[config.mk]
export PLATFORM = asap7
export DESIGN_NAME = pipe_stage_reg
export DESIGN_NICKNAME = d
export VERILOG_FILES = /design/src/rtl/pipe_stage_reg.sv
export SDC_FILE = /design/constraint.sdc
export NUM_CORES = 1
export LEC_CHECK = 0
export BUFFER_PORTS_ARGS = -buffer_cell BUFx4_ASAP7_75t_R
export CAP_MARGIN = 0
export CORE_MARGIN = 1.5
export CORE_UTILIZATION = 45
export CORNER = TC
export DETAILED_ROUTE_END_ITERATION = 6
export PLACE_DENSITY = 0.77
export RECOVER_POWER = 25
export SLEW_MARGIN = 20
export SYNTH_ARGS = -nofsm -noshare
export SYNTH_HDL_FRONTEND = slang
export SYNTH_SLANG_ARGS = --single-unit
[constraint.sdc]
# times in ps, capacitances in fF
create_clock -name clk -period 2440 [get_ports clk]
set_clock_uncertainty 5 [all_clocks]
set_input_delay 244 -clock clk [delete_from_list [all_inputs] [get_ports clk]]
set_output_delay 244 -clock clk [all_outputs]
set_load 1 [all_outputs]
[src/rtl/pipe_stage_reg.sv]
// pipe_stage_reg: generic valid/ready pipeline stage register.
// Holds a packed stage payload. Whenever the stage is empty, the upper payload
// bits carry NOP_VAL and the low KEEP_W bits (the PC field) keep the last PC seen.
// A flush empties the stage and may load a new PC into the low field.
// With SKID=1 the stage has one extra skid entry, so in_ready comes from a register.
// Three saturating counters (stall, bubble, flush) support performance analysis.
module pipe_stage_reg #(
  parameter int DATA_W = 128,
  parameter int KEEP_W = 32,
  parameter logic [((DATA_W > KEEP_W) ? (DATA_W - KEEP_W) : 1)-1:0] NOP_VAL = '0,
  parameter int SKID   = 1,
  parameter int CNT_W  = 16
) (
  input  logic              clk,
  input  logic              rst,
  input  logic              flush,
  input  logic              in_valid,
  output logic              in_ready,
  input  logic [DATA_W-1:0] in_data,
  output logic              out_valid,
  input  logic              out_ready,
  output logic [DATA_W-1:0] out_data,
  output logic [CNT_W-1:0]  stall_cnt,
  output logic [CNT_W-1:0]  bubble_cnt,
  output logic [CNT_W-1:0]  flush_cnt
);

  // Low-field mask and the NOP pattern, both placed in a full-width word
  localparam logic [DATA_W-1:0] KEEP_MASK = {DATA_W{1'b1}} >> (DATA_W - KEEP_W);
  localparam logic [DATA_W-1:0] NOP_WORD  =
    (DATA_W > KEEP_W) ? (DATA_W'(NOP_VAL) << KEEP_W) : {DATA_W{1'b0}};

  typedef enum logic [1:0] {
    ST_EMPTY = 2'd0,
    ST_ONE   = 2'd1,
    ST_TWO   = 2'd2
  } state_t;

  state_t              state_r, state_nxt_s;
  logic [DATA_W-1:0]   main_r, main_nxt_s;
  logic [DATA_W-1:0]   skid_r, skid_nxt_s;
  logic                valid_r;
  logic                in_ready_r;
  logic                in_ready_s;
  logic                in_xfer_s;
  logic                out_xfer_s;
  logic [CNT_W-1:0]    stall_cnt_r, bubble_cnt_r, flush_cnt_r;

  // Bubble word: NOP in the upper field, low field taken from the given source
  function automatic logic [DATA_W-1:0] to_bubble(input logic [DATA_W-1:0] low_src);
    return (low_src & KEEP_MASK) | NOP_WORD;
  endfunction

  // Counter step that sticks at all-ones instead of wrapping
  function automatic logic [CNT_W-1:0] sat_inc(input logic [CNT_W-1:0] cnt);
    if (cnt != {CNT_W{1'b1}}) begin
      return cnt + CNT_W'(1);
    end else begin
      return cnt;
    end
  endfunction

  // Without a skid entry, ready must follow out_ready in the same cycle
  assign in_ready_s = (SKID != 0) ? in_ready_r : (out_ready | ~valid_r);
  // A flush cycle never accepts the incoming payload as valid
  assign in_xfer_s  = in_valid & in_ready_s & ~flush;
  assign out_xfer_s = valid_r & out_ready;

  assign in_ready   = in_ready_s;
  assign out_valid  = valid_r;
  assign out_data   = main_r;
  assign stall_cnt  = stall_cnt_r;
  assign bubble_cnt = bubble_cnt_r;
  assign flush_cnt  = flush_cnt_r;

  // Next-state and datapath selection; flush overrides every other event
  always_comb begin
    state_nxt_s = state_r;
    main_nxt_s  = main_r;
    skid_nxt_s  = skid_r;
    if (flush) begin
      state_nxt_s = ST_EMPTY;
      skid_nxt_s  = {DATA_W{1'b0}};
      if (in_valid) begin
        main_nxt_s = to_bubble(in_data);
      end else begin
        main_nxt_s = to_bubble(main_r);
      end
    end else begin
      case (state_r)
        ST_EMPTY: begin
          if (in_xfer_s) begin
            main_nxt_s  = in_data;
            state_nxt_s = ST_ONE;
          end else begin
            state_nxt_s = ST_EMPTY;
          end
        end
        ST_ONE: begin
          if (in_xfer_s && out_xfer_s) begin
            main_nxt_s = in_data;
          end else if (in_xfer_s) begin
            // Only reachable with a skid entry; without one ready implies out_ready
            if (SKID != 0) begin
              skid_nxt_s  = in_data;
              state_nxt_s = ST_TWO;
            end else begin
              main_nxt_s = in_data;
            end
          end else if (out_xfer_s) begin
            main_nxt_s  = to_bubble(main_r);
            state_nxt_s = ST_EMPTY;
          end else begin
            state_nxt_s = ST_ONE;
          end
        end
        ST_TWO: begin
          if (out_xfer_s) begin
            main_nxt_s  = skid_r;
            skid_nxt_s  = {DATA_W{1'b0}};
            state_nxt_s = ST_ONE;
          end else begin
            state_nxt_s = ST_TWO;
          end
        end
        default: begin
          state_nxt_s = ST_EMPTY;
          main_nxt_s  = to_bubble(main_r);
          skid_nxt_s  = {DATA_W{1'b0}};
        end
      endcase
    end
  end

  // Stage state, payload registers and the registered handshake outputs
  always_ff @(posedge clk or posedge rst) begin
    if (rst) begin
      state_r    <= ST_EMPTY;
      main_r     <= NOP_WORD;
      skid_r     <= {DATA_W{1'b0}};
      valid_r    <= 1'b0;
      in_ready_r <= 1'b1;
    end else begin
      state_r    <= state_nxt_s;
      main_r     <= main_nxt_s;
      skid_r     <= skid_nxt_s;
      valid_r    <= (state_nxt_s != ST_EMPTY);
      in_ready_r <= (state_nxt_s != ST_TWO);
    end
  end

  // Performance counters, sampled on the current-cycle handshake and flush
  always_ff @(posedge clk or posedge rst) begin
    if (rst) begin
      stall_cnt_r  <= {CNT_W{1'b0}};
      bubble_cnt_r <= {CNT_W{1'b0}};
      flush_cnt_r  <= {CNT_W{1'b0}};
    end else begin
      if (valid_r && !out_ready) begin
        stall_cnt_r <= sat_inc(stall_cnt_r);
      end
      if (!valid_r && out_ready) begin
        bubble_cnt_r <= sat_inc(bubble_cnt_r);
      end
      if (flush) begin
        flush_cnt_r <= sat_inc(flush_cnt_r);
      end
    end
  end

endmodule

==> results.json, run 1 <==
{
  "status": "finished, violations left",
  "violated_checks": "capacitance limit, slew limit",
  "dp.final_hpwl_um": 3930,
  "ios": 311,
  "synth_top_area_share_pct": 49.9,
  "diodes": 0,
  "clock_sink_count": 308,
  "buffer_ports.inserted": 310,
  "synth_flop_type": "DFFASRHQNx1",
  "end_kind": "async pin",
  "floorplan.initialDensity_pct": 45.3,
  "synth-simple-area-share_pct": 12.4,
  "max_slew.worst_pin.slew_ps": 621,
  "relSlewSlack_pct": -94.0,
  "fill_cells": 2568,
  "cell_area_after_synthesis_um2": 234,
  "tritoncts.num_buffers": 18,
  "cts_max_level": 1,
  "m2_length_um": 1980,
  "netlist_top_cells_area": "DFFASRHQNx1 (50%), AO21x1 (9.8%), AO32x1 (6.4%)",
  "dominant_cell_type_by_area_after_synthesis": "DFFASRHQNx1",
  "number_of_violations_reported_at_the_end_of_detailed_routing_iteration_0": 490,
  "fin_nets": 2309,
  "post-cts-setup-buffers": 0,
  "total_number_of_vias": 18400,
  "cts-hold-fix-buffers": 0,
  "final_min_period_over_clock_period_pct": 31.4,
  "maxSlewViolCount": 157,
  "timing.fmax_mhz": 1300,
  "hold_path.class": "flip-flop to flip-flop",
  "sequential_standard_cell_area_um2": 117,
  "startpoint_type_of_the_worst_setup_path": "input port",
  "yosys_warning_total": 1,
  "asyncSetResetFlopFracSynth_pct": 100,
  "routed-wl-m4_um": 961,
  "worst_skew_pair_later_pin_latency_ps": 92,
  "power.density_cell_area_mw_per_mm2": 1350,
  "worst_ep_arrival_time_ps": 866,
  "global_route.overflow_total": 0,
  "m3RoutedLength_um": 2970,
  "layout-area-overhead-vs-synth_pct": 20.7,
  "synth_compound_area_share_pct": 25.0,
  "totalWireLength_um": 6140,
  "timing.final.hold_violations": 0,
  "post_synth_xor_area_fraction_pct": 2.01,
  "cap_violations": 1,
  "number_of_global_route_vias_before_repair": 16700,
  "fin_tns_setup_ps": 0,
  "detail-route-antenna-nets": 0,
  "detailed_route_wire_length_per_cell_um": 2.61,
  "setup_repair_after_global_routing_missed_its_margin": "false",
  "synthAdderAreaFrac_pct": 0,
  "worst-setup-path-type": "input port to async pin",
  "tritoncts": "done",
  "worst_hold_margin_ps": 55.2,
  "setup_viol": 0,
  "grt_first_pass_wirelength_um": 9340,
  "detailedRoute.firstPassIterationCount": 4,
  "crit_fanout": 68,
  "worst_ep_required_time_ps": 2539,
  "ir_worst_vdd_uv": 520,
  "power.total_uw": 380,
  "tot_gr_track_use_pct": 10.7,
  "clockRootBuffer": "BUFx8",
  "postSynthCellCount": 1659,
  "post_cts_resize_count": 0,
  "gp_congestion": 0.575,
  "drc_errors": 0,
  "core_region_area_um2": 517,
  "synth_seq_area_share_pct": 49.9,
  "grt_start_max_net_pins": 136,
  "cellLeakagePower_uw": 0.201,
  "floorplan.die_area_um2": 666,
  "routed_via_density": 7.82,
  "final.min_clock_period_ps": 767,
  "syn_area_per_cell_um2": 0.141,
  "layout-drive-gt1-share_pct": 29.7,
  "core.rowCount": 84,
  "synth_comb_area_leader": "compound AO/OA/AOI/OAI gates",
  "cts.reportedPaths.clkPinSlew_ps": 16,
  "utilization_pct": 54.7,
  "die_width_um": 25.8,
  "top_signal_layer_used": "M5",
  "multi_input_logic_area_um2": 92.1,
  "ys_seq_elements": 308,
  "chipHeight_um": 25.8,
  "distinct_cell_type_count_after_synthesis": 36,
  "clk_path_buf_depth": 3
}
## final timing paths
check	startpoint	end	slack [ps]	depth (start not counted)
min in group asynchronous	rst	bubble_cnt[9]	299	2
min	bubble_cnt[15]	bubble_cnt[15]	55	1
max	rst	out_data[127]	1673	5
max in group clk	flush	out_data[37]	1740	8
min reg2reg	bubble_cnt[15]	bubble_cnt[15]	55	1
max reg2reg	state_r[1]	skid_r[27]	1782	7
## synthesized netlist by cell type, types with 3 or more instances
| library cell | count |
|---|---|
| AND2x2 | 110 |
| AND3x1 | 134 |
| AND4x1 | 3 |
| AO21x1 | 263 |
| AO22x1 | 5 |
| AO22x2 | 91 |
| AO32x1 | 128 |
| BUFx12f | 5 |
| BUFx2 | 112 |
| BUFx3 | 17 |
| BUFx6f | 3 |
| DFFASRHQNx1 | 308 |
| INVx1 | 312 |
| NAND2x1 | 11 |
| NOR2x1 | 10 |
| OA211x2 | 3 |
| OA21x2 | 41 |
| OAI21x1 | 8 |
| OR2x2 | 11 |
| OR3x1 | 25 |
| OR4x1 | 7 |
| OR5x1 | 8 |
| XNOR2x1 | 3 |
| XNOR2x2 | 26 |
## layout by cell type, fill, tap and decap left out, drive strengths merged
master and instances:
TIEHI 308, NOR2 12, AND5 1, OA21 41, OAI21 8, OR3 25
OR2 11, AO221 2, AND3 134, AO211 1, AND2 110, AO22 96
NAND2 11, XNOR2 29, OR4 7, NOR3 1, OR5 8, AND4 4
AO32 128, INV 320, AO21 264, OA211 3, OA221 1, DFFASRHQN 308
BUF 352, AOI21 2
## final cells by class
cell class                      count  share of cell area, %
Clock buffer                       25                   2.31
Inverter                          314                   4.88
Sequential cell                   308                   41.3
Tap cell                          168                   1.73
Multi-Input combinational cell    899                   32.6
Clock inverter                      6                  0.160
Tie cell                          308                   4.77
Timing Repair Buffer              327                   12.2
## report_power, final
group          leakage [µW]  internal (µW)  total [µW]  switching (µW)
Combinational         0.142           65.6         124            58.7
Clock                0.0105           56.7         110            53.0
Sequential           0.0487            133         146            13.0
Total                 0.201            255         380             125
## metrics by stage
| stage | std cells | cell area [µm²] | setup slack (ps) |
|---|---|---|---|
| floorplan | 1966 | 247 | 1023 |
| global placement | 2320 | 274 | 1628 |
| global route | 2355 | 283 | 1635 |
| detailed placement | 2320 | 274 | 1626 |
| finish | 2355 | 283 | 1673 |
| CTS | 2351 | 281 | 1715 |
## registers in the layout, indices dropped and copies added, names as in the netlist
name        flops
state_r         2
bubble_cnt     16
stall_cnt      16
out_valid       1
in_ready        1
flush_cnt      16
skid_r        128
out_data      128
## layer usage
| metal | vias up | GRT usage, % |
|---|---|---|
| M1 | 6371 | - |
| M2 | 10100 | 23.9 |
| M3 | 1682 | 21.6 |
| M4 | 239 | 4.52 |
| M5 | 0 | 2.36 |
| M6 | 0 | 0 |
| M7 | - | 0 |
## logic make-up (layout without fill, tap and decap cells)
family	after synthesis	count (layout)
AO/OA/AOI/OAI	546	546
buffers and inverters	451	672
AND/OR/NAND/NOR	324	324
flip-flops	308	308
XOR/XNOR	29	29
other	1	308
## critical path, stage by stage
cell and delay, ps:
BUFx4 22, INVx1 227, BUFx2 180, BUFx6f 66
BUFx24 48
Power figures use the tool's default switching activity.
==> run 2, diff against run 1 <==
==> constraint.sdc (replaced) <==
# times in ps, capacitances in fF
create_clock -name clk -period 730 [get_ports clk]
set_clock_uncertainty 5 [all_clocks]
set_input_delay 73 -clock clk [delete_from_list [all_inputs] [get_ports clk]]
set_output_delay 73 -clock clk [all_outputs]
set_load 1 [all_outputs]
==> results.json, run 2 (synthesis gave the netlist of run 1 again) <==
{
  "status": "finished, violations left",
  "violated_checks": "slew limit",
  "crit_path_top_delay_cell": "BUFx2",
  "post_cts_resize_count": 0,
  "tritoncts.num_buffers": 18,
  "drc_errors": 0,
  "chipHeight_um": 25.8,
  "multi_input_logic_area_um2": 92.1,
  "crit_buf_inv": 5,
  "startpoint_type_of_the_worst_setup_path": "input port",
  "die_width_um": 25.8,
  "number_of_global_route_vias_before_repair": 16300,
  "total_number_of_vias": 18400,
  "core.rowCount": 84,
  "totalWireLength_um": 6030,
  "number_of_violations_reported_at_the_end_of_detailed_routing_iteration_0": 546,
  "tritoncts": "done",
  "relSlewSlack_pct": -33.9,
  "layout-area-overhead-vs-synth_pct": 20.7,
  "layout-drive-gt1-share_pct": 29.9,
  "ios": 311,
  "worst_hold_margin_ps": 15.1,
  "dp.final_hpwl_um": 3960,
  "diodes": 0,
  "routed-wl-m4_um": 922,
  "layout.cells.most_common": "INVx1",
  "detail-route-antenna-nets": 0,
  "fill_cells": 2573,
  "m2_length_um": 2020,
  "gp_congestion": 0.579,
  "setup_repair_after_global_routing_missed_its_margin": "false",
  "fin_tns_setup_ps": 0,
  "m3RoutedLength_um": 2840,
  "clock_sink_count": 308,
  "timing.critical_path.cells": "BUFx2, BUFx4, INVx1, BUFx2, BUFx2",
  "timing.final.hold_violations": 0,
  "sequential_standard_cell_area_um2": 117,
  "clockRootBuffer": "BUFx8",
  "layout.cells.most_common_list": "INVx1 (311), BUFx4 (310), DFFASRHQNx1 (308), TIEHIx1 (308), AO21x1 (263)",
  "fin_nets": 2313,
  "grt_start_max_net_pins": 164,
  "maxSlewViolCount": 186,
  "core_region_area_um2": 517,
  "end_kind": "async pin",
  "floorplan.initialDensity_pct": 45.3,
  "cts.reportedPaths.clkPinSlew_ps": 25,
  "power.total_uw": 1280,
  "utilization_pct": 54.7,
  "worst_ep_required_time_ps": 838,
  "detailedRoute.firstPassIterationCount": 4,
  "critical-path-top-delay-family": "buffers and inverters",
  "hold_path.class": "input port to flip-flop",
  "post-cts-setup-buffers": 0,
  "floorplan.die_area_um2": 666,
  "final_min_period_over_clock_period_pct": 80.2,
  "slowest_delay_ps": 185,
  "clk_path_buf_depth": 3,
  "cts_max_level": 1,
  "cellLeakagePower_uw": 0.200,
  "worst-setup-path-type": "input port to async pin",
  "grt_first_pass_wirelength_um": 9200,
  "cpMostUsedCell": "BUFx2",
  "routed_via_density": 7.78,
  "global_route.overflow_total": 0,
  "detailed_route_wire_length_per_cell_um": 2.55,
  "tot_gr_track_use_pct": 10.5,
  "max_slew.worst_pin.slew_ps": 428,
  "buffer_ports.inserted": 310,
  "timing.fmax_mhz": 1710,
  "crit_fanout": 89,
  "final.min_clock_period_ps": 586,
  "worst_ep_arrival_time_ps": 694,
  "ir_worst_vdd_uv": 1740,
  "cap_violations": 0,
  "power.density_cell_area_mw_per_mm2": 4520,
  "worst_skew_pair_later_pin_latency_ps": 90,
  "setup_viol": 0
}
[run 2: cell count changes in the layout (fill, tap and decap cells not counted), sizes merged]
cell / previous run / this run
BUF: 352 / 355
INV: 320 / 322
[run 2: area by class of cell]
cell class | count | area share [%]
clock inverters | 8 | 0.253
tie cells | 308 | 4.77
inverters | 314 | 4.89
repair buffers | 331 | 12.2
multi-input cells | 899 | 32.6
flip-flops and latches | 308 | 41.3
clock buffers | 24 | 2.30
well taps | 168 | 1.73
[run 2: metal layers]
layer  part of all wire [%]  global-route usage, %  vias to the layer above
M1                        -                      -                     6381
M2                       33                   24.1                    10100
M3                       47                   20.6                     1634
M4                       15                   4.22                      223
M5                      4.1                   2.62                        2
M6                        0                      0                        0
M7                        0                      0                        -
[run 2: final timing paths]
path / endpoint / slack (ps) / depth (start not counted) / startpoint
setup / recovery: skid_r[106] / 144 / 5 / rst
min in group asynchronous: flush_cnt[1] / 89 / 3 / rst
hold / removal: skid_r[30] / 15 / 3 / in_data[30]
setup reg to reg: out_data[103] / 192 / 7 / state_r[1]
hold reg to reg: bubble_cnt[15] / 55 / 1 / bubble_cnt[15]
max in group clk: out_data[103] / 192 / 7 / state_r[1]
[run 2: tightest hold or removal path: cells and delay by family]
kind	cells	cell delay, ps
buffers and inverters	1	23
AOI/OAI and AO/OA	1	18
and+or+nand+nor	1	15
[run 2: power breakdown]
| group | switching, µW | leakage (µW) | internal (µW) |
|---|---|---|---|
| Sequential | 43.6 | 0.0487 | 444 |
| Clock | 182 | 0.0109 | 192 |
| Combinational | 197 | 0.141 | 219 |
| Total | 422 | 0.200 | 855 |
[run 2: timing repair]
item | 4_1_cts | 5_1_grt
hold buffers | 0 | 1
setup endpoints to repair | 0 | 0
hold endpoints to repair | 0 | 33
[run 2: through the flow]
stage	std cells	area (µm²)	worst slack, ps
after floorplan	1966	248	65.9
after global placement	2323	275	174
after detailed placement	2323	275	164
after CTS	2355	282	185
after global routing	2360	283	120
final	2360	283	144
==> run 3, diff against run 2 <==
--- a/config.mk
+++ b/config.mk
@@ -5,13 +5,14 @@
 export SDC_FILE = /design/constraint.sdc
 export NUM_CORES = 1
 export LEC_CHECK = 0
+export ABC_AREA = 1
 export BUFFER_PORTS_ARGS = -buffer_cell BUFx4_ASAP7_75t_R
 export CAP_MARGIN = 0
 export CORE_MARGIN = 1.5
 export CORE_UTILIZATION = 45
 export CORNER = TC
 export DETAILED_ROUTE_END_ITERATION = 6
-export PLACE_DENSITY = 0.77
+export PLACE_DENSITY = 0.76
 export RECOVER_POWER = 25
 export SLEW_MARGIN = 20
 export SYNTH_ARGS = -nofsm -noshare
==> constraint.sdc (replaced) <==
# times in ps, capacitances in fF
create_clock -name clk -period 560 [get_ports clk]
set_clock_uncertainty 5 [all_clocks]
set_input_delay 56 -clock clk [delete_from_list [all_inputs] [get_ports clk]]
set_output_delay 56 -clock clk [all_outputs]
set_load 1 [all_outputs]
==> results.json, run 3 <==
{
  "utilization_pct": 54.5,
  "core.rowCount": 90,
  "grt_start_max_net_pins": 151,
  "pre_cts_ws_ps": 150,
  "final_min_period_over_clock_period_pct": 72.0,
  "crit_fanout": 69,
  "dp.final_hpwl_um": 4260,
  "detailed_route_wire_length_per_cell_um": 2.26,
  "hold_path.class": "input port to flip-flop",
  "synth_compound_area_share_pct": 24.1,
  "placed_cells_incl_taps": 2691,
  "ys_seq_elements": 308,
  "cap_violations": 0,
  "setup_repair_after_global_routing_missed_its_margin": "false",
  "tritoncts.num_buffers": 19,
  "finalNonFillerCells": 2778,
  "maxSlewViolCount": 72,
  "worst-setup-path-type": "flip-flop to flip-flop",
  "number_of_global_route_vias_before_repair": 18200,
  "synthAdderAreaFrac_pct": 0,
  "routed_via_density": 7.27,
  "post_synth_xor_area_fraction_pct": 2.12,
  "fin_nets": 2719,
  "synth_comb_area_leader": "compound AO/OA/AOI/OAI gates",
  "floorplan.die_area_um2": 762,
  "gp_congestion": 0.560,
  "rr_worst_depth": 7,
  "detailedRoute.firstPassIterationCount": 4,
  "worst_ep_arrival_time_ps": 465,
  "netlist_top_cells_area": "DFFASRHQNx1 (43%), OAI21x1 (13%), AND3x1 (7.5%)",
  "violated_checks": "slew limit",
  "fill_cells": 2925,
  "diodes": 0,
  "setup_viol": 0,
  "grt_first_pass_wirelength_um": 9790,
  "yosysMostFrequentCell": "DFFASRHQNx1",
  "layout-area-overhead-vs-synth_pct": 19.6,
  "post-cts-setup-buffers": 0,
  "critPathLaunch": "out_valid",
  "synth_flop_type": "DFFASRHQNx1",
  "asyncSetResetFlopFracSynth_pct": 100,
  "die_width_um": 27.6,
  "synth_seq_area_share_pct": 42.9,
  "slowest_delay_ps": 69,
  "cts_max_level": 1,
  "clock_sink_count": 308,
  "synth_top_area_share_pct": 42.9,
  "synth.top_cells.by_count": "DFFASRHQNx1 (308), INVx1 (302), OAI21x1 (298)",
  "totalWireLength_um": 6270,
  "floorplan.initialDensity_pct": 45.6,
  "timing.rr.start": "out_valid",
  "final.setup.worst_slack_ps": 157,
  "tot_gr_track_use_pct": 9.61,
  "worst_ep_required_time_ps": 622,
  "timing.final.hold_violations": 0,
  "buffer_ports.inserted": 310,
  "global_route.overflow_total": 0,
  "tritoncts": "done",
  "critical-path-top-delay-family": "simple AND/OR/NAND/NOR gates",
  "worst_skew_pair_later_pin_latency_ps": 90,
  "clockRootBuffer": "BUFx8",
  "cts.reportedPaths.clkPinSlew_ps": 17,
  "critical_path_depth": 7,
  "crit_buf_inv": 2,
  "postSynthCellCount": 2019,
  "power.density_cell_area_mw_per_mm2": 5010,
  "chipHeight_um": 27.6,
  "drc_errors": 0,
  "dominant_cell_type_by_area_after_synthesis": "DFFASRHQNx1",
  "relSlewSlack_pct": -10.6,
  "ios": 311,
  "cts-hold-fix-buffers": 46,
  "final.min_clock_period_ps": 403,
  "power.total_uw": 1630,
  "cellLeakagePower_uw": 0.240,
  "number_of_violations_reported_at_the_end_of_detailed_routing_iteration_0": 472,
  "timing.critical_path.cells": "INVx2, NAND2x1, OA211x2, NOR2x2, BUFx10, NOR2x1, AO21x1",
  "post_cts_resize_count": 0,
  "total_number_of_vias": 20200,
  "r2r-end": "skid_r[92]",
  "end_kind": "flip-flop",
  "yosys_warning_total": 1,
  "cell_area_after_synthesis_um2": 272,
  "layout-drive-gt1-share_pct": 21.7,
  "clk_path_buf_depth": 3,
  "reg2reg_setup_slack_ps": 157,
  "synth-simple-area-share_pct": 20.9,
  "status": "finished, violations left",
  "timing.critical_path.to": "skid_r[92]",
  "max_slew.worst_pin.slew_ps": 354,
  "timing.fmax_mhz": 2480,
  "fin_tns_setup_ps": 0,
  "syn_area_per_cell_um2": 0.135,
  "core_region_area_um2": 597,
  "crit_path_top_delay_cell": "DFFASRHQNx1",
  "ir_worst_vdd_uv": 2300,
  "layout.cells.most_common_list": "BUFx4 (310), DFFASRHQNx1 (308), TIEHIx1 (308), INVx1 (302), OAI21x1 (298)",
  "startpoint_type_of_the_worst_setup_path": "flip-flop",
  "layout.cells.most_common": "BUFx4",
  "detail-route-antenna-nets": 0,
  "distinct_cell_type_count_after_synthesis": 32
}
run 3: cell count changes after synthesis, moves of 91 or more:
cell / before / now
NOR2x1: 10 / 163
AND3x1: 134 / 235
NAND2x1: 11 / 180
AND2x2: 110 / 11
AO21x1: 263 / 65
AO22x1: 5 / 104
AO32x1: 128 / 0
OAI21x1: 8 / 298
AO22x2: 91 / 0
run 3: cells by family (layout without fill, tap and decap cells):
family,Yosys count,count (layout)
AOI/OAI and AO/OA,566,566
xor gates and xnor gates,36,36
buffers and inverters,466,738
DFF,308,308
other,1,308
and+or+nand+nor,642,642
run 3: how the worst min path moves through the flow:
| stage | startpoint | to | cells past startpoint |
|---|---|---|---|
| 2_1_floorplan | skid_r[23] | skid_r[23] | 1 |
| 3_3_place_gp | skid_r[24] | skid_r[24] | 1 |
| 3_5_place_dp | skid_r[3] | skid_r[3] | 1 |
| 4_1_cts | rst | bubble_cnt[1] | 2 |
| 5_1_grt | in_data[59] | skid_r[59] | 3 |
| 6_report | in_data[80] | skid_r[80] | 3 |
run 3: tightest hold or removal path, stage by stage:
cell and delay [ps]:
BUFx4 24, AND3x1 17, AO21x1 19
run 3: area by class of cell:
type / count / area, µm² / area share [%]
inverters: 307 / 13.6 / 4.17
well taps: 180 / 5.25 / 1.61
clock inverters: 5 / 0.642 / 0.197
clock buffers: 28 / 7.01 / 2.15
repair buffers: 398 / 40.6 / 12.5
flip-flops and latches: 308 / 117 / 35.9
tie cells: 308 / 13.5 / 4.14
multi-input cells: 1244 / 128 / 39.4
run 3: per-layer routing:
layer  part of all wire [%]  vias up  routed length (µm)  GRT usage, %
M1                        -     7426                   -             -
M2                       35    11300                2210          22.3
M3                       52     1292                3250          20.6
M4                      9.6      221                 599          1.88
M5                      3.3        0                 207          1.90
M6                        0        0                   0             0
M7                        0        -                   0             0
run 3: power by group:
| part | leakage (µW) | switching [µW] | total (µW) | internal (µW) |
|---|---|---|---|---|
| Sequential | 0.0480 | 45.9 | 587 | 541 |
| Clock | 0.0112 | 238 | 502 | 264 |
| Combinational | 0.181 | 296 | 541 | 245 |
| Total | 0.240 | 580 | 1630 | 1050 |
run 3: metrics by stage:
stage	hold WS, ps	instance area, µm²
final	5.58	326
after global routing	1.08	326
after CTS	0.337	324
after detailed placement	51.2	313
after global placement	50.7	313
after floorplan	49.4	286
